==> src/rtl/inst_fetch_unit.sv <==
// inst_fetch_unit
//   Instruction fetch stage. Issues sequential word fetches on the instruction
//   bus, starting at BOOT_ADDR or at a branch target. Several requests may be
//   outstanding at once. Returned words are buffered in an in-order FIFO
//   together with their PC and handed to decode. A branch flushes the FIFO,
//   and responses to requests issued before the branch are dropped.
//
// Ports
//   clk, rst          clock (posedge) and asynchronous active-high reset
//   fetch_en_i        permits new bus requests while high
//   branch_i          one-cycle redirect pulse, target in branch_addr_i
//   inst_req_o/addr_o bus request and its word address
//   inst_gnt_i        request accepted this cycle
//   inst_rvalid_i     in-order response, data in inst_rdata_i
//   instr_valid_o     FIFO head valid; instr_rdata_o / instr_addr_o = word / PC
//   instr_ready_i     decode accepts the FIFO head
//   dbg_state         current FSM state (0 IDLE, 1 REQ, 2 FLUSH_HOLD)
//
// Handshakes
//   Bus side: once inst_req_o rises, inst_req_o and inst_addr_o hold until the
//   cycle inst_gnt_i is high, which completes the request. One response
//   (inst_rvalid_i) returns per granted request, in order, at least one cycle
//   after its grant. Decode side: a transfer happens in every cycle where
//   instr_valid_o and instr_ready_i are both high, unless branch_i is high in
//   that cycle (the flush wins and nothing is transferred).

module inst_fetch_unit #(
    parameter int unsigned       BUS_AW          = 32,
    parameter int unsigned       BUS_DW          = 32,
    parameter int unsigned       FIFO_DEPTH      = 4,
    parameter int unsigned       MAX_OUTSTANDING = 2,
    parameter logic [BUS_AW-1:0] BOOT_ADDR       = BUS_AW'(32'h0000_0080)
) (
    input  logic              clk,
    input  logic              rst,
    input  logic              fetch_en_i,
    input  logic              branch_i,
    input  logic [BUS_AW-1:0] branch_addr_i,
    output logic              inst_req_o,
    output logic [BUS_AW-1:0] inst_addr_o,
    input  logic              inst_gnt_i,
    input  logic              inst_rvalid_i,
    input  logic [BUS_DW-1:0] inst_rdata_i,
    output logic              instr_valid_o,
    output logic [BUS_DW-1:0] instr_rdata_o,
    output logic [BUS_AW-1:0] instr_addr_o,
    input  logic              instr_ready_i,
    output logic [1:0]        dbg_state
);

    localparam int unsigned       PTR_W      = (FIFO_DEPTH > 1) ? $clog2(FIFO_DEPTH) : 1;
    localparam int unsigned       CNT_W      = $clog2(FIFO_DEPTH + 1);
    localparam logic [BUS_AW-1:0] ADDR_STEP  = BUS_AW'(4);
    localparam logic [BUS_AW-1:0] ALIGN_MASK = ~BUS_AW'(3);

    typedef enum logic [1:0] {
        S_IDLE       = 2'd0,
        S_REQ        = 2'd1,
        S_FLUSH_HOLD = 2'd2
    } state_e;

    state_e            state_q;
    logic [BUS_AW-1:0] saved_q;     // branch target parked while a stale request waits for grant
    logic [BUS_AW-1:0] pc_q;        // PC of the next accepted response
    logic [CNT_W-1:0]  out_q;       // granted, response not yet returned
    logic [CNT_W-1:0]  disc_q;      // responses still to be dropped
    logic [CNT_W-1:0]  cnt_q;       // FIFO occupancy
    logic [PTR_W-1:0]  rd_ptr_q;
    logic [PTR_W-1:0]  wr_ptr_q;
    logic [BUS_DW-1:0] fifo_data_q [FIFO_DEPTH];
    logic [BUS_AW-1:0] fifo_pc_q   [FIFO_DEPTH];

    logic              fire_gnt;
    logic              push;
    logic              pop;
    logic              issue_d;
    logic [CNT_W-1:0]  out_d;
    logic [CNT_W-1:0]  disc_d;
    logic [CNT_W-1:0]  cnt_d;
    logic [CNT_W:0]    occ_d;
    logic [BUS_AW-1:0] target;

    assign target        = branch_addr_i & ALIGN_MASK;
    assign instr_valid_o = (cnt_q != '0);
    assign instr_rdata_o = fifo_data_q[rd_ptr_q];
    assign instr_addr_o  = fifo_pc_q[rd_ptr_q];
    assign dbg_state     = state_q;

    // Next-cycle bookkeeping. The issue decision uses the counts as they will
    // be after this cycle's grant, response, push and pop, so a grant that
    // uses up the last credit stops the request stream immediately.
    always_comb begin
        fire_gnt = inst_req_o & inst_gnt_i;
        pop      = instr_valid_o & instr_ready_i & ~branch_i;
        push     = inst_rvalid_i & ~branch_i & (disc_q == '0);
        out_d    = out_q + CNT_W'(fire_gnt) - CNT_W'(inst_rvalid_i);

        if (branch_i) begin
            cnt_d = '0;
        end else begin
            cnt_d = cnt_q + CNT_W'(push) - CNT_W'(pop);
        end

        occ_d   = {1'b0, cnt_d} + {1'b0, out_d};
        issue_d = fetch_en_i
                & (occ_d < (CNT_W+1)'(FIFO_DEPTH))
                & (out_d < CNT_W'(MAX_OUTSTANDING));

        // On a branch every request still in flight after this cycle is stale.
        // A request parked in FLUSH_HOLD becomes stale when it is granted.
        if (branch_i) begin
            disc_d = out_d;
        end else begin
            disc_d = disc_q;
            if (inst_rvalid_i && (disc_q != '0)) begin
                disc_d = disc_d - CNT_W'(1);
            end
            if ((state_q == S_FLUSH_HOLD) && fire_gnt) begin
                disc_d = disc_d + CNT_W'(1);
            end
        end
    end

    // Request FSM: owns inst_req_o, inst_addr_o and the parked branch target.
    always_ff @(posedge clk or posedge rst) begin
        if (rst) begin
            state_q     <= S_IDLE;
            inst_req_o  <= 1'b0;
            inst_addr_o <= BOOT_ADDR;
            saved_q     <= BOOT_ADDR;
        end else begin
            case (state_q)
                S_IDLE: begin
                    if (branch_i) begin
                        inst_addr_o <= target;
                    end
                    if (issue_d) begin
                        state_q    <= S_REQ;
                        inst_req_o <= 1'b1;
                    end
                end
                S_REQ: begin
                    if (fire_gnt) begin
                        inst_addr_o <= branch_i ? target : (inst_addr_o + ADDR_STEP);
                        state_q     <= issue_d ? S_REQ : S_IDLE;
                        inst_req_o  <= issue_d;
                    end else if (branch_i) begin
                        // The raised request cannot be withdrawn: hold it and
                        // redirect once it has been granted.
                        saved_q <= target;
                        state_q <= S_FLUSH_HOLD;
                    end
                end
                S_FLUSH_HOLD: begin
                    if (branch_i) begin
                        saved_q <= target;
                    end
                    if (fire_gnt) begin
                        inst_addr_o <= branch_i ? target : saved_q;
                        state_q     <= issue_d ? S_REQ : S_IDLE;
                        inst_req_o  <= issue_d;
                    end
                end
                default: begin
                    state_q    <= S_IDLE;
                    inst_req_o <= 1'b0;
                end
            endcase
        end
    end

    // Counters, PC tracking and the instruction FIFO.
    always_ff @(posedge clk or posedge rst) begin
        if (rst) begin
            pc_q     <= BOOT_ADDR;
            out_q    <= '0;
            disc_q   <= '0;
            cnt_q    <= '0;
            rd_ptr_q <= '0;
            wr_ptr_q <= '0;
            for (int i = 0; i < int'(FIFO_DEPTH); i++) begin
                fifo_data_q[i] <= '0;
                fifo_pc_q[i]   <= '0;
            end
        end else begin
            out_q  <= out_d;
            disc_q <= disc_d;
            cnt_q  <= cnt_d;
            if (branch_i) begin
                pc_q     <= target;
                rd_ptr_q <= '0;
                wr_ptr_q <= '0;
            end else begin
                if (push) begin
                    fifo_data_q[wr_ptr_q] <= inst_rdata_i;
                    fifo_pc_q[wr_ptr_q]   <= pc_q;
                    wr_ptr_q              <= wr_ptr_q + 1'b1;
                    pc_q                  <= pc_q + ADDR_STEP;
                end
                if (pop) begin
                    rd_ptr_q <= rd_ptr_q + 1'b1;
                end
            end
        end
    end

    // Credit accounting must make these impossible.
    a_no_overflow: assert property (@(posedge clk) disable iff (rst)
        !(push && !pop && (cnt_q == CNT_W'(FIFO_DEPTH))));
    a_no_orphan_rsp: assert property (@(posedge clk) disable iff (rst)
        !(inst_rvalid_i && (out_q == '0)));

endmodule

==> config.mk <==
export PLATFORM = asap7
export DESIGN_NAME = inst_fetch_unit
export DESIGN_NICKNAME = d
export VERILOG_FILES = /design/src/rtl/inst_fetch_unit.sv
export SDC_FILE = /design/constraint.sdc
export NUM_CORES = 1
export LEC_CHECK = 0
export ABC_CLOCK_PERIOD_IN_PS = 2200
export BUFFER_PORTS_ARGS = -buffer_cell BUFx4_ASAP7_75t_R
export CAP_MARGIN = 30
export CORE_ASPECT_RATIO = 1.25
export CORE_MARGIN = 1
export CORE_UTILIZATION = 45
export CORNER = TC
export DETAILED_ROUTE_END_ITERATION = 8
export GPL_ROUTABILITY_DRIVEN = 0
export PLACE_DENSITY = 0.69
export SLEW_MARGIN = 10
export SYNTH_ARGS = -nofsm -noshare
export SYNTH_HDL_FRONTEND = slang
export SYNTH_SLANG_ARGS = --single-unit
==> constraint.sdc <==
# times in ps, capacitances in fF
create_clock -name clk -period 2200 [get_ports clk]
set_clock_uncertainty 15 [all_clocks]
set_input_delay 660 -clock clk [delete_from_list [all_inputs] [get_ports clk]]
set_output_delay 660 -clock clk [all_outputs]
set_load 5 [all_outputs]
==> asap7_excerpts/config.mk <==
# Some lines of asap7/config.mk
# A value set with ?= is a default, which the design's own settings replace.
export DONT_USE_CELLS          = *x1p*_ASAP7* *xp*_ASAP7*
export DONT_USE_CELLS          += SDF* ICG*
export IO_PLACER_H             ?= M4
export IO_PLACER_V             ?= M5
export PLACE_DENSITY ?= 0.60
export MIN_ROUTING_LAYER       ?= M2
export MIN_CLK_ROUTING_LAYER   ?= M4
export MAX_ROUTING_LAYER       ?= M7
==> asap7_excerpts/tech.lef <==
# Some lines of asap7/lef/asap7_tech_1x_201209.lef
LAYER M2
  TYPE ROUTING ;
  DIRECTION HORIZONTAL ;
  WIDTH 0.018 ;
  PITCH 0.045 0.036 ;
END M2
LAYER M3
  TYPE ROUTING ;
  DIRECTION VERTICAL ;
  PITCH 0.036 ;
  WIDTH 0.018 ;
END M3
LAYER M4
  TYPE ROUTING ;
  DIRECTION HORIZONTAL ;
  PITCH 0.048 ;
  WIDTH 0.024 ;
END M4
LAYER M5
  TYPE ROUTING ;
  DIRECTION VERTICAL ;
  PITCH 0.048 ;
  WIDTH 0.024 ;
END M5
LAYER M6
  TYPE ROUTING ;
  DIRECTION HORIZONTAL ;
  PITCH 0.064 ;
  WIDTH 0.032 ;
END M6
LAYER M7
  TYPE ROUTING ;
  DIRECTION VERTICAL ;
  PITCH 0.064 ;
  WIDTH 0.032 ;
  TYPE ROUTING ;
  DIRECTION VERTICAL ;
END M7
# Some lines of asap7/lef/asap7sc7p5t_28_R_1x_220121a.lef
SITE asap7sc7p5t
  CLASS CORE ;
  SIZE 0.054 BY 0.270 ;
END asap7sc7p5t
==> asap7_excerpts/setRC.tcl <==
# Some lines of asap7/setRC.tcl
# Resistance in kohm and capacitance in fF, per um of wire. Final timing uses extracted values instead.
set_layer_rc -layer M2 -resistance 4.62311E-02 -capacitance 1.84542E-01
set_layer_rc -layer M3 -resistance 3.63251E-02 -capacitance 1.53955E-01
set_layer_rc -layer M4 -resistance 2.03083E-02 -capacitance 1.89434E-01
set_layer_rc -layer M5 -resistance 1.93005E-02 -capacitance 1.71593E-01
set_layer_rc -layer M6 -resistance 1.18619E-02 -capacitance 1.76146E-01
set_layer_rc -layer M7 -resistance 1.25311E-02 -capacitance 1.47030E-01
set_wire_rc -signal -resistance 3.23151E-02 -capacitance 1.73323E-01
set_wire_rc -clock -resistance 5.13971E-02 -capacitance 1.44549E-01
==> asap7_excerpts/cells.lib <==
/* Excerpt of the cell library that the flow read, with its values unchanged. It holds, for a
   selection of cell families, the type with the most instances after synthesis (run 1). Some cells
   of the worst setup path after layout (run 1) are included. Some of that path's arcs have their
   delay table, in full. Of an arc's conditions, only those that set its delay on the path are kept.
   The other tables are samples, cut to their first index points. Units and nominal conditions, the
   same in each file, are given once. Other cells, attributes and tables are omitted. */
/* asap7/lib/NLDM/asap7sc7p5t_AO_RVT_TT_nldm_211120.lib.gz */
library (asap7sc7p5t_AO_RVT_TT_nldm_211120) {
  delay_model : table_lookup;
  capacitive_load_unit (1,ff);
  leakage_power_unit : "1pW";
  time_unit : "1ps";
  voltage_unit : "1V";
  nom_temperature : 25;
  nom_voltage : 0.7;
  operating_conditions (PVT_0P7V_25C) {
    process : 1;
    temperature : 25;
    voltage : 0.7;
  }
  cell (AO21x1_ASAP7_75t_R) {
    area : 0.08748;
    leakage_power () {
      value : 121.333;
    }
    pin (Y) {
      direction : output;
      function : "(A1 * A2) + (B)";
    }
    pin (A1) {
      direction : input;
      capacitance : 0.556025;
    }
    pin (A2) {
      direction : input;
      capacitance : 0.57002;
    }
    pin (B) {
      direction : input;
      capacitance : 0.570737;
    }
  }
}
/* asap7/lib/NLDM/asap7sc7p5t_INVBUF_RVT_TT_nldm_220122.lib.gz */
library (asap7sc7p5t_INVBUF_RVT_TT_nldm_211120) {
  lu_table_template (delay_template_7x7_x1) {
    variable_1 : input_net_transition;
    variable_2 : total_output_net_capacitance;
  }
  cell (BUFx4_ASAP7_75t_R) {
    area : 0.10206;
    pin (Y) {
      direction : output;
      function : "A";
      timing () {
        related_pin : "A";
        timing_sense : positive_unate;
        timing_type : combinational;
        cell_rise (delay_template_7x7_x1) {
          index_1 ("5, 10, 20, 40, 80, 160, 320");
          index_2 ("2.88, 5.76, 11.52, 23.04, 46.08, 92.16, 184.32");
          values ( \
            "23.7587, 27.5835, 34.109, 46.0553, 69.2477, 115.287, 207.132", \
            "25.4088, 29.4016, 35.8348, 47.7925, 71.0026, 117.017, 208.998", \
            "28.9771, 32.7854, 39.2986, 51.2578, 74.4463, 120.468, 212.361", \
            "35.6106, 39.4194, 45.9622, 57.8366, 80.9503, 126.823, 218.753", \
            "45.6689, 49.6695, 56.3117, 68.2579, 91.2404, 137.248, 229.125", \
            "59.2667, 63.6185, 70.3686, 82.6114, 105.562, 151.419, 242.973", \
            "76.7032, 81.6944, 89.2514, 101.57, 124.54, 170.265, 262.29" \
          );
        }
      }
    }
    pin (A) {
      direction : input;
      capacitance : 0.538751;
    }
  }
  cell (INVx1_ASAP7_75t_R) {
    area : 0.04374;
    leakage_power () {
      value : 51.1588;
    }
    pin (Y) {
      direction : output;
      function : "!A";
    }
    pin (A) {
      direction : input;
      capacitance : 0.619928;
    }
  }
}
/* asap7/lib/NLDM/asap7sc7p5t_OA_RVT_TT_nldm_211120.lib.gz */
library (asap7sc7p5t_OA_RVT_TT_nldm_211120) {
  lu_table_template (delay_template_7x7_x1) {
    variable_1 : input_net_transition;
    variable_2 : total_output_net_capacitance;
  }
  power_lut_template (power_template_7x7_x1) {
    variable_1 : input_transition_time;
    variable_2 : total_output_net_capacitance;
  }
  cell (OA211x2_ASAP7_75t_R) {
    area : 0.11664;
    pin (Y) {
      direction : output;
      function : "(A1 * B * C) + (A2 * B * C)";
      timing () {
        related_pin : "B";
        timing_sense : positive_unate;
        timing_type : combinational;
        when : "(A1 * !A2 * C)";
        cell_rise (delay_template_7x7_x1) {
          index_1 ("5, 10, 20, 40, 80, 160, 320");
          index_2 ("1.44, 2.88, 5.76, 11.52, 23.04, 46.08, 92.16");
          values ( \
            "26.8818, 31.0281, 37.9467, 50.1632, 73.3095, 118.95, 209.947", \
            "28.1596, 32.3016, 39.224, 51.4423, 74.5994, 120.24, 211.237", \
            "30.5514, 34.6914, 41.607, 53.8302, 76.9886, 122.632, 213.629", \
            "35.2752, 39.3389, 46.2939, 58.5393, 81.6918, 127.335, 218.341", \
            "41.9264, 46.1961, 53.2508, 65.6439, 88.9359, 134.556, 225.561", \
            "51.2386, 55.7007, 62.8966, 75.3575, 98.6888, 144.629, 235.633", \
            "61.6495, 66.6284, 74.2375, 86.9493, 110.284, 155.894, 247.075" \
          );
        }
      }
    }
    pin (A1) {
      direction : input;
      capacitance : 0.488092;
    }
    pin (A2) {
      direction : input;
      capacitance : 0.516908;
    }
    pin (B) {
      direction : input;
      capacitance : 0.393812;
    }
    pin (C) {
      direction : input;
      capacitance : 0.404454;
    }
  }
  cell (OA21x2_ASAP7_75t_R) {
    area : 0.10206;
    leakage_power () {
      value : 177.822;
    }
    pin (Y) {
      direction : output;
      function : "(A1 * B) + (A2 * B)";
      internal_power () {
        related_pin : "B";
        when : "(!A1 * A2)";
        rise_power (power_template_7x7_x1) {
          index_1 ("5, 10, 20");
          index_2 ("1.44, 2.88, 5.76");
          values ( \
            "0.171632, 0.179926, 0.188341", \
            "0.167973, 0.176017, 0.184647", \
            "0.163838, 0.167562, 0.176935" \
          );
        }
      }
    }
    pin (A1) {
      direction : input;
      capacitance : 0.554684;
    }
    pin (A2) {
      direction : input;
      capacitance : 0.584891;
    }
    pin (B) {
      direction : input;
      capacitance : 0.572654;
    }
  }
}
/* asap7/lib/NLDM/asap7sc7p5t_SEQ_RVT_TT_nldm_220123.lib */
library (asap7sc7p5t_SEQ_RVT_TT_nldm_220123) {
  lu_table_template (delay_template_7x7) {
    variable_1 : input_net_transition;
    variable_2 : total_output_net_capacitance;
  }
  power_lut_template (passive_power_template_7x1) {
    variable_1 : input_transition_time;
  }
  cell (DFFASRHQNx1_ASAP7_75t_R) {
    area : 0.37908;
    leakage_power () {
      value : 288.555;
    }
    pin (QN) {
      direction : output;
      function : "IQN";
      timing () {
        related_pin : "CLK";
        timing_sense : non_unate;
        timing_type : rising_edge;
        cell_fall (delay_template_7x7) {
          index_1 ("5, 10, 20, 40, 80, 160, 320");
          index_2 ("0.72, 1.44, 2.88, 5.76, 11.52, 23.04, 46.08");
          values ( \
            "52.3163, 58.133, 67.2161, 80.6453, 102.26, 141.037, 216.121", \
            "54.0278, 59.8579, 68.9454, 82.3745, 103.994, 142.767, 217.848", \
            "57.3852, 63.2169, 72.3062, 85.7377, 107.359, 146.133, 221.215", \
            "63.0432, 68.8819, 77.9739, 91.4094, 113.046, 151.79, 226.828", \
            "71.2421, 77.1001, 86.1947, 99.6339, 121.274, 160.028, 235.072", \
            "82.509, 88.3227, 97.4044, 110.844, 132.466, 171.227, 246.26", \
            "97.6352, 103.419, 112.47, 125.896, 147.549, 186.348, 261.403" \
          );
        }
      }
    }
    pin (CLK) {
      direction : input;
      capacitance : 0.462899;
      internal_power () {
        when : "(!D * !RESETN * !SETN * !QN)";
        rise_power (passive_power_template_7x1) {
          index_1 ("5, 10");
          values ( \
            "0.267014, 0.264108" \
          );
        }
      }
    }
    pin (D) {
      direction : input;
      capacitance : 0.561679;
    }
    pin (RESETN) {
      direction : input;
      capacitance : 0.73979;
    }
    pin (SETN) {
      direction : input;
      capacitance : 1.07945;
    }
    ff (IQN,IQNN) {
      clear : "!SETN";
      clocked_on : "CLK";
      next_state : "!D";
      preset : "!RESETN";
    }
  }
}
/* asap7/lib/NLDM/asap7sc7p5t_SIMPLE_RVT_TT_nldm_211120.lib.gz */
library (asap7sc7p5t_SIMPLE_RVT_TT_nldm_211120) {
  cell (NAND2x1_ASAP7_75t_R) {
    area : 0.08748;
    leakage_power () {
      value : 91.2355;
    }
    pin (Y) {
      direction : output;
      function : "(!A) + (!B)";
    }
    pin (A) {
      direction : input;
      capacitance : 0.990183;
    }
    pin (B) {
      direction : input;
      capacitance : 0.990331;
    }
  }
}
=== The excerpt's cells in the synthesized netlist (run 1) ===
{| class="wikitable"
|+ Cells by type
! cell type !! count !! total area (sq um)
|-
| DFFASRHQNx1 || 358 || 135.711
|-
| NAND2x1 || 255 || 22.307
|-
| OA21x2 || 246 || 25.107
|-
| INVx1 || 220 || 9.623
|-
| AO21x1 || 217 || 18.983
|-
| OA211x2 || 75 || 8.748
|-
| types not in the excerpt (32) || 702 || 68.716
|-
| total || 2073 || 289.194
|}

=== Cell delays on the worst setup path of the routed design (run 1) ===
With extracted wires. A load is pins plus wire; the timer also models wire resistance, so a delay can differ from the table's value at that load.

* Kind: reg2out
* Clock arrival at the launching flip-flop: 91.9 ps

{| class="wikitable"
|+ Arc by arc
! cell type !! arc !! edge in and out !! wire delay to the input (ps) !! input transition (ps) !! fanout !! load capacitance (fF) !! cell delay (ps) !! arrival at the output (ps)
|-
| DFFASRHQNx1 || CLK to QN || rise to fall || 0.0 || 16.9 || 1 || 1.22 || 60.4 || 152.2
|-
| BUFx6f || A to Y || fall to fall || 0.0 || 25.4 || 107 || 96.92 || 40.6 || 192.9
|-
| BUFx10 || A to Y || fall to fall || 62.3 || 221.7 || 144 || 128.28 || 86.6 || 341.8
|-
| NAND2x1 || A to Y || fall to rise || 61.0 || 213.3 || 1 || 0.74 || 46.3 || 449.2
|-
| OA211x2 || B to Y || rise to rise || 0.1 || 45.9 || 1 || 0.63 || 33.9 || 483.2
|-
| AO21x1 || B to Y || rise to rise || 0.0 || 16.9 || 1 || 0.64 || 17.2 || 500.4
|-
| BUFx4 || A to Y || rise to rise || 0.1 || 11.9 || 1 || 5.94 || 29.6 || 530.1
|}

* Arrival: 531.7 ps
* Data required time: 1525.0 ps
* Slack: 993.3 ps

==> out/qor.yml, run 1 <==
power_per_cell_area_mw_per_mm2: 2747
hold-path-endpoint: "inst_addr_o[0]$_DFFE_PP0P_"
cts_resized: 0
worstRegToRegCells: 6
layout-area-overhead-vs-synth_pct: 13.23
timing.critical_path.to_type: "primary output"
r2r-start: "disc_q[0]$_DFF_PP0_"
cp_data_required_time_ps: 1525
synth_async_sr_flop_share: 1.000
max_freq_mhz: 828.7
netlist_top_cells_count: "DFFASRHQNx1_ASAP7_75t_R (358), NAND2x1_ASAP7_75t_R (255), OA21x2_ASAP7_75t_R (246)"
h-tree-depth: 1
tightest_pin_transition_ps: 278.7
class_of_the_worst_hold_path: "flop to flop"
drc: 0
post_drt_wl_per_cell_um: 2.327
grtUsagem4: 0.01796
inserted_clock_buffers: 20
chipWidth_um: 24.67
clk_transition_reported_paths_ps: 17
synth_sequential_area_ratio: 0.4693
synthDistinctLibCells: 38
clock_latency_ps: 93
finalCritPeriodShare: 0.5485
io_pins: 171
synth_ff_type: "DFFASRHQNx1_ASAP7_75t_R"
timing.final.crit_period_ps: 1207
tritoncts: "built"
fraction_of_layout_instances_using_a_drive_strength_above_1: 0.2788
first_iter_violations: 411
gr-total-overflow: 0
use_m3: 0.2106
timing.slew.headroom: 0.1289
rows: 104
numPortBuffers: 166
post-synth-top-count-cell: "DFFASRHQNx1_ASAP7_75t_R"
cts_sinks: 358
place_hpwl_um: 4099
drt-pass1-iter-count: 4
rsz0062_at_grt: "false"
power_w: 0.0008996
grt_start_max_net_pins: 145
root_buffer_master: "BUFx8_ASAP7_75t_R"
ff2ff_setup_slack_ps: 1610
leading_post_synthesis_cells_by_cell_area: "DFFASRHQNx1_ASAP7_75t_R (47%), OA21x2_ASAP7_75t_R (8.7%), NAND2x1_ASAP7_75t_R (7.7%)"
grt_util_m2: 0.2409
netlist.area_leader.share: 0.4693
synth-warning-count: 1
total_leakage_power_nw: 246.7
place_area_um2: 319.0
synth.avg_cell_area_um2: 0.1395
routed_via_density: 7.523
ys_ff_latch: 358
ir_drop_v: 0.0008874
m3_length_um: 3217
synth_top_cell_by_area: "DFFASRHQNx1_ASAP7_75t_R"
dr_wl_m4_um: 587
hold_start: "inst_addr_o[0]$_DFFE_PP0P_"
syn-cell-area_um2: 289.2
max-clock-path-buffers: 3
final-hold-violation-count: 0
final_area_um2: 327.5
whs_ps: 41.61
final_net_count: 2555
post-cts-setup-buffer-count: 0
postRouteAntennaNets: 0
m2_length_um: 2384
setup_tns_ps: 0
hold_buffers: 0
gr-max-usage-layer: "M2"
finalSetupViolations: 0
grt_pass1_wl_um: 9829
diodes: 0
r2r-end: "fifo_data_q[59]$_DFFE_PP0P_"
die_h_um: 30.34
grtUsageTotal: 0.09914
floorplan.die_area_um2: 748.7
critPathLaunchType: "flop"
effective_utilization_at_floorplan: 0.4552
drt_wl_total_um: 6292
critPathKind: "flop to primary output"
first_global_vias: 18160
drv_slew: 0
drv.max_cap_violation_count: 0
timing.hold.worst_path_depth: 1
cell_count_after_synthesis: 2073
core-area_um2: 635.3
worstPathMaxFanout: 144
route.vias.total: 20340
critPathArrivalTime_ps: 532
status: "finished clean"
==> worst max-delay path, stage by stage, from the launching register on <==
cell and delay [ps]:
DFFASRHQNx1_ASAP7_75t_R 60, BUFx6f_ASAP7_75t_R 41, BUFx10_ASAP7_75t_R 87, NAND2x1_ASAP7_75t_R 46, OA211x2_ASAP7_75t_R 34, AO21x1_ASAP7_75t_R 17
BUFx4_ASAP7_75t_R 30
==> layout by cell type, fill, tap and decap left out, drive strengths merged, types with 3 or more instances in the layout <==
cell	synthesis	routed
DFFASRHQN	358	358
TIEHI	1	358
NAND2	255	255
OA21	246	246
INV	220	225
BUF	161	221
AO21	217	217
NOR2	117	117
OA211	75	75
OR2	74	74
OR3	45	45
AND2	42	42
AOI21	39	39
AND3	35	35
AO22	28	28
OR4	23	23
AO32	21	21
OAI21	19	19
OAI22	17	17
AO221	12	12
XNOR2	11	11
AOI22	9	9
OR5	9	9
AND4	8	8
XOR2	8	8
OA22	6	6
AOI211	3	3
AO222	3	3
==> cell type report <==
type / instances / area (µm²)
clock inverters: 5 / 0.4374
tie cells: 360 / 15.75
well taps: 208 / 6.065
repair buffers: 190 / 19.92
fillers: 3249 / 307.9
clock buffers: 31 / 8.019
flip-flops and latches: 358 / 135.7
inverters: 220 / 9.681
multi-input cells: 1332 / 131.9
==> registers in the layout (all words and copies together) (netlist names) <==
name / cells
pc_q: 30
fifo_data_q: 128
fifo_pc_q: 120
disc_q: 3
out_q: 3
dbg_state: 2
wr_ptr_q: 2
saved_q: 32
rd_ptr_q: 2
cnt_q: 3
inst_addr_o: 32
inst_req_o: 1
==> worst max path at each step <==
stage,to,start,cells after the start,slack [ps]
finish,instr_addr_o[6],rd_ptr_q[0]$_DFFE_PP0P_,6,993
global route,instr_addr_o[30],rd_ptr_q[0]$_DFFE_PP0P_,6,999
CTS,instr_rdata_o[29],rd_ptr_q[0]$_DFFE_PP0P_,6,1049
detailed placement,inst_req_o$_DFFE_PP0P_,inst_rvalid_i,11,1031
global placement,fifo_pc_q[103]$_DFFE_PP0P_,inst_rvalid_i,6,1003
floorplan,inst_addr_o[7]$_DFFE_PP1P_,rst,1,164
==> routing by layer <==
layer	vias to the layer above	part of all wire
M6	0	0
M3	1234	0.51
M2	11620	0.38
M4	95	0.093
M5	0	0.016
M7	-	0
M1	7394	-
==> kinds of logic (layout without fill, tap and decap cells) <==
| group | after synthesis | count (layout) | synth area share |
|---|---|---|---|
| buf+inv | 381 | 446 | 0.07436 |
| other cells | 2 | 360 | 0.0003025 |
| simple gates | 611 | 611 | 0.1879 |
| xor+xnor | 19 | 19 | 0.01054 |
| compound gates | 698 | 698 | 0.2553 |
| flops | 358 | 358 | 0.4693 |
| fa+ha+maj | 4 | 4 | 0.002319 |
==> stage by stage <==
stage / worst slack (ps) / util / std cells
after floorplan: 164.3 / - / 2431
after global placement: 1003 / 0.5011 / 2666
after detailed placement: 1031 / 0.5021 / 2668
after CTS: 1049 / 0.5154 / 2704
after global routing: 999.3 / 0.5154 / 2704
final: 993.3 / 0.5154 / 2704
==> where the power goes <==
group / switching [W] / internal, W
combinational: 0.000232 / 0.000211
sequential: 0.0000494 / 0.000262
clock: 0.0000677 / 0.0000771
total: 0.000349 / 0.000550
No activity file was read; power rests on OpenSTA's default activity.
==> run 2, diff against run 1 <==
--- a/config.mk
+++ b/config.mk
@@ -5,7 +5,7 @@
 export SDC_FILE = /design/constraint.sdc
 export NUM_CORES = 1
 export LEC_CHECK = 0
-export ABC_CLOCK_PERIOD_IN_PS = 2200
+export ABC_CLOCK_PERIOD_IN_PS = 1140
 export BUFFER_PORTS_ARGS = -buffer_cell BUFx4_ASAP7_75t_R
 export CAP_MARGIN = 30
 export CORE_ASPECT_RATIO = 1.25
==> constraint.sdc (replaced) <==
# times in ps, capacitances in fF
create_clock -name clk -period 1140 [get_ports clk]
set_clock_uncertainty 15 [all_clocks]
set_input_delay 342 -clock clk [delete_from_list [all_inputs] [get_ports clk]]
set_output_delay 342 -clock clk [all_outputs]
set_load 5 [all_outputs]
==> run 2 against run 1 <==
Net effect: routed wire length rose by 0.32%; worst setup slack worse by 670 ps; clock power is 93% higher; power increased by 93%; register-to-register slack worse by 1000 ps; core utilization rose by 0.24 points; critical endpoint is now instr_rdata_o[26]; largest power group unchanged; highest routed layer unchanged.
==> out/qor.yml, run 2 (synthesis results as in run 1) <==
root_buffer_master: "BUFx8_ASAP7_75t_R"
rsz0062_at_grt: "false"
die_h_um: 30.34
critPathLaunchType: "flop"
fraction_of_layout_instances_using_a_drive_strength_above_1: 0.2809
drv.max_cap_violation_count: 0
numPortBuffers: 166
class_of_the_worst_hold_path: "flop to flop"
max_freq_mhz: 1220
timing.final.crit_period_ps: 819.7
n_fill_cell: 3207
post-place-ws_ps: 285.7
critPathArrivalTime_ps: 463
timing.critical_path.to_type: "primary output"
post_drt_wl_per_cell_um: 2.328
finalSetupViolations: 0
status: "finished clean"
reg_top3: "fifo_data_q x128, fifo_pc_q x120"
inserted_clock_buffers: 21
timing.slew.headroom: 0.1925
layout_setup_ws_ps: 320.3
drt-pass1-iter-count: 4
timing.critical_path.slowest_cell_delay_ps: 118
postRouteAntennaNets: 0
critPathKind: "flop to primary output"
total_leakage_power_nw: 250.0
chipWidth_um: 24.67
layout-area-overhead-vs-synth_pct: 13.76
grt_start_max_net_pins: 160
post-cts-setup-buffer-count: 0
drc: 0
power_w: 0.001734
crit_chain: "BUFx6f -> OA211x2 -> AO21x1 -> BUFx4"
effective_utilization_at_floorplan: 0.4552
most_frequent_cells_in_the_layout: "DFFASRHQNx1_ASAP7_75t_R (358), TIEHIx1_ASAP7_75t_R (358), NAND2x1_ASAP7_75t_R (255)"
gr-total-overflow: 0
core-area_um2: 635.3
route.vias.total: 20430
routed_via_density: 7.534
max-clock-path-buffers: 3
floorplan.die_area_um2: 748.7
final-hold-violation-count: 0
diodes: 0
cts_resized: 0
drv_slew: 0
grt_pass1_wl_um: 9898
setup_tns_ps: 0
place_hpwl_um: 4090
clock_latency_ps: 93
rows: 104
h-tree-depth: 1
place_inst: 2671
tightest_pin_transition_ps: 258.4
finalCritPeriodShare: 0.7190
critical-path-slowest-cell: "DFFASRHQNx1_ASAP7_75t_R"
cp_data_required_time_ps: 783
largest_register_ff_count: 128
whs_ps: 42.52
io_pins: 171
tritoncts: "built"
drt_wl_total_um: 6312
first_iter_violations: 458
final_net_count: 2563
worstPathMaxFanout: 86
ir_drop_v: 0.001543
first_global_vias: 18410
clk_transition_reported_paths_ps: 16
grtUsageTotal: 0.09970
cts_sinks: 358
hold_buffers: 0
power_per_cell_area_mw_per_mm2: 5269
finalNonFillerCells: 2711
regMostFlops: "fifo_data_q"
==> run 2: power by group <==
group          leakage (nW)  total (W)  internal (W)  switching, W
sequential             64.3   0.000602      0.000506     0.0000965
clock                  12.8   0.000280      0.000149      0.000132
combinational           173   0.000851      0.000405      0.000445
==> run 2: final cells by class <==
type / instances / area [µm²] / area share
clock buffer: 31 / 8.019 / 0.02438
multi-input combinational: 1332 / 131.9 / 0.4009
tap: 208 / 6.065 / 0.01844
timing repair buffer: 197 / 21.40 / 0.06506
sequential: 358 / 135.7 / 0.4125
tie: 360 / 15.75 / 0.04786
inverter: 220 / 9.739 / 0.02960
clock inverter: 5 / 0.4082 / 0.001241
==> run 2: path summary, 6_finish.rpt <==
path	startpoint	endpoint	slack (ps)	depth (start not counted)
worst min-delay path	inst_addr_o[1]$_DFFE_PP0P_	inst_addr_o[1]$_DFFE_PP0P_	43	1
worst max register to register	disc_q[0]$_DFF_PP0_	fifo_data_q[54]$_DFFE_PP0P_	575	6
min in group asynchronous	rst	fifo_pc_q[124]$_DFFE_PP0P_	267	2
worst min register to register	inst_addr_o[1]$_DFFE_PP0P_	inst_addr_o[1]$_DFFE_PP0P_	43	1
worst max-delay path	rd_ptr_q[0]$_DFFE_PP0P_	instr_rdata_o[26]	320	4
max in group asynchronous	rst	fifo_data_q[92]$_DFFE_PP0P_	567	6
==> run 2: metal layers <==
layer	track usage	vias to the layer above	wire, µm
M3	0.2077	1292	3178
M4	0.02120	93	673
M5	0.01386	0	107
M2	0.2437	11630	2352
M6	0	0	0
M7	0	-	0
M1	-	7409	-
==> run 2: through the flow <==
stage | cell area, µm² | utilization
floorplan | 304.9 | -
global placement | 319.0 | 0.5022
detailed placement | 319.0 | 0.5022
CTS | 327.5 | 0.5154
global route | 329.0 | 0.5178
finish | 329.0 | 0.5178
==> run 2: critical path, delay by kind of cell (launching register included) <==
family / cells / cell delay (ps)
AO/OA/AOI/OAI: 2 / 97
buffers and inverters: 2 / 90
flip-flops: 1 / 118
==> run 3, diff against run 2 <==
--- a/config.mk
+++ b/config.mk
@@ -5,7 +5,7 @@
 export SDC_FILE = /design/constraint.sdc
 export NUM_CORES = 1
 export LEC_CHECK = 0
-export ABC_CLOCK_PERIOD_IN_PS = 1140
+export ABC_CLOCK_PERIOD_IN_PS = 780
 export BUFFER_PORTS_ARGS = -buffer_cell BUFx4_ASAP7_75t_R
 export CAP_MARGIN = 30
 export CORE_ASPECT_RATIO = 1.25
==> constraint.sdc (replaced) <==
# times in ps, capacitances in fF
create_clock -name clk -period 780 [get_ports clk]
set_clock_uncertainty 15 [all_clocks]
set_input_delay 234 -clock clk [delete_from_list [all_inputs] [get_ports clk]]
set_output_delay 234 -clock clk [all_outputs]
set_load 5 [all_outputs]
==> run 3 against run 2 <==
Net effect: sequential cell count is the same; routed wire length grew 0.13%; largest cell class unchanged; register-to-register slack lost 280 ps; hold slack gained 0.43 ps; sequential power grew 47%; sequential share of layout area is essentially flat; power grew 46%; count of clock-buffer cells in the layout is the same; clock power grew 43%.
==> out/qor.yml, run 3 (synthesis results as in run 1) <==
total_leakage_power_nw: 248.6
regMostFlops: "fifo_data_q"
place_area_um2: 319.7
final-hold-violation-count: 0
clock_latency_ps: 93
place_hpwl_um: 4141
reg_top3: "fifo_data_q x128, fifo_pc_q x120"
ff2ff_setup_slack_ps: 293
tightest_pin_transition_ps: 244.2
io_pins: 171
most_frequent_cells_in_the_layout: "DFFASRHQNx1_ASAP7_75t_R (358), TIEHIx1_ASAP7_75t_R (358), NAND2x1_ASAP7_75t_R (255)"
postLayoutCoreUtil: 0.5177
timing.final.crit_period_ps: 690.4
dr_wl_m4_um: 646
largest_register_ff_count: 128
worstRegToRegCells: 10
critPathKind: "flop to primary output"
setup_tns_ps: 0
rsz0062_at_grt: "false"
hold_start: "fifo_pc_q[88]$_DFFE_PP0P_"
cts_sinks: 358
fraction_of_layout_instances_using_a_drive_strength_above_1: 0.2820
clk_transition_reported_paths_ps: 16
rows: 104
power_per_cell_area_mw_per_mm2: 7692
timing.critical_path.to_type: "primary output"
layout_setup_ws_ps: 89.63
tritoncts: "built"
numPortBuffers: 166
drt_wl_total_um: 6320
class_of_the_worst_hold_path: "flop to flop"
n_fill_cell: 3245
m3_length_um: 3190
drv.max_cap_violation_count: 0
final_area_um2: 328.9
timing.slew.headroom: 0.2368
postRouteAntennaNets: 0
cts_resized: 0
crit_start: "rd_ptr_q[0]$_DFFE_PP0P_"
h-tree-depth: 1
finalSetupViolations: 0
critPathLaunchType: "flop"
final_net_count: 2566
post_drt_wl_per_cell_um: 2.328
inserted_clock_buffers: 21
floorplan.die_area_um2: 748.7
diodes: 0
max-clock-path-buffers: 3
route.vias.total: 20390
first_global_vias: 18380
routed_via_density: 7.510
grtUsageTotal: 0.09924
first_iter_violations: 545
effective_utilization_at_floorplan: 0.4552
finalCritPeriodShare: 0.8851
drt-pass1-iter-count: 4
critPathArrivalTime_ps: 441
r2r-start: "disc_q[0]$_DFF_PP0_"
max_freq_mhz: 1449
gr-total-overflow: 0
layout-area-overhead-vs-synth_pct: 13.74
ir_drop_v: 0.002154
grt_pass1_wl_um: 9892
root_buffer_master: "BUFx8_ASAP7_75t_R"
m2_length_um: 2376
hold_buffers: 0
drc: 0
chipWidth_um: 24.67
worstPathMaxFanout: 68
post-cts-setup-buffer-count: 0
cp_data_required_time_ps: 531
die_h_um: 30.34
r2r-end: "inst_req_o$_DFFE_PP0P_"
grt_start_max_net_pins: 133
core-area_um2: 635.3
status: "finished clean"
post-place-ws_ps: 116.1
combined_area_of_the_multi_input_logic_cells_um2: 131.9
drv_slew: 0
area.sequential_um2: 135.7
end_point_of_the_critical_path: "instr_rdata_o[30]"
-- run 3: changes by cell type in the layout (fill, tap and decap cells not counted), moves of 2 or more --
cell	previous run	this run
BUFx10_ASAP7_75t_R	8	4
BUFx16f_ASAP7_75t_R	20	18
BUFx2_ASAP7_75t_R	2	5
BUFx3_ASAP7_75t_R	19	22
BUFx8_ASAP7_75t_R	5	7
-- run 3: metrics by stage --
stage | hold WS [ps] | cells | power, W
3_3_place_gp | 43.46 | 2676 | 0.002129
5_1_grt | 44.39 | 2715 | 0.002617
6_report | 42.95 | 2715 | 0.002530
4_1_cts | 43.39 | 2713 | 0.002542
3_5_place_dp | 43.87 | 2676 | 0.002143
2_1_floorplan | 40.63 | 2431 | 0.001849
-- run 3: final cells by class --
class,instances,area share
sequential,358,0.4126
multi-input combinational,1332,0.4010
timing repair buffer,200,0.06498
tie,360,0.04787
inverter,220,0.02974
clock buffer,31,0.02301
tap,208,0.01844
clock inverter,6,0.002394
-- run 3: where the power goes --
part	switching, W	leakage [nW]	internal [W]
logic	0.000648	172	0.000597
clock network	0.000195	12.3	0.000205
registers	0.000146	64.3	0.000739
-- run 3: worst min path at each step --
stage,slack (ps),cells past startpoint,end
after floorplan,41,1,inst_addr_o[0]$_DFFE_PP0P_
after global placement,43,1,fifo_pc_q[87]$_DFFE_PP0P_
after detailed placement,44,1,fifo_pc_q[82]$_DFFE_PP0P_
after CTS,43,1,fifo_pc_q[82]$_DFFE_PP0P_
after global routing,44,1,fifo_pc_q[91]$_DFFE_PP0P_
final,43,1,fifo_pc_q[88]$_DFFE_PP0P_
-- run 3: per-layer routing --
metal | up-vias | track usage | part of all wire
M1 | 7416 | - | -
M2 | 11660 | 0.2406 | 0.38
M3 | 1225 | 0.2095 | 0.50
M4 | 91 | 0.01997 | 0.10
M5 | 0 | 0.01354 | 0.017
M6 | 0 | 0 | 0
M7 | - | 0 | 0
-- run 3: worst max-delay path, stage by stage (launching register included) --
cell	delay, ps
DFFASRHQNx1_ASAP7_75t_R	130
BUFx10_ASAP7_75t_R	66
NAND2x1_ASAP7_75t_R	16
OA211x2_ASAP7_75t_R	39
AO21x1_ASAP7_75t_R	27
BUFx4_ASAP7_75t_R	33
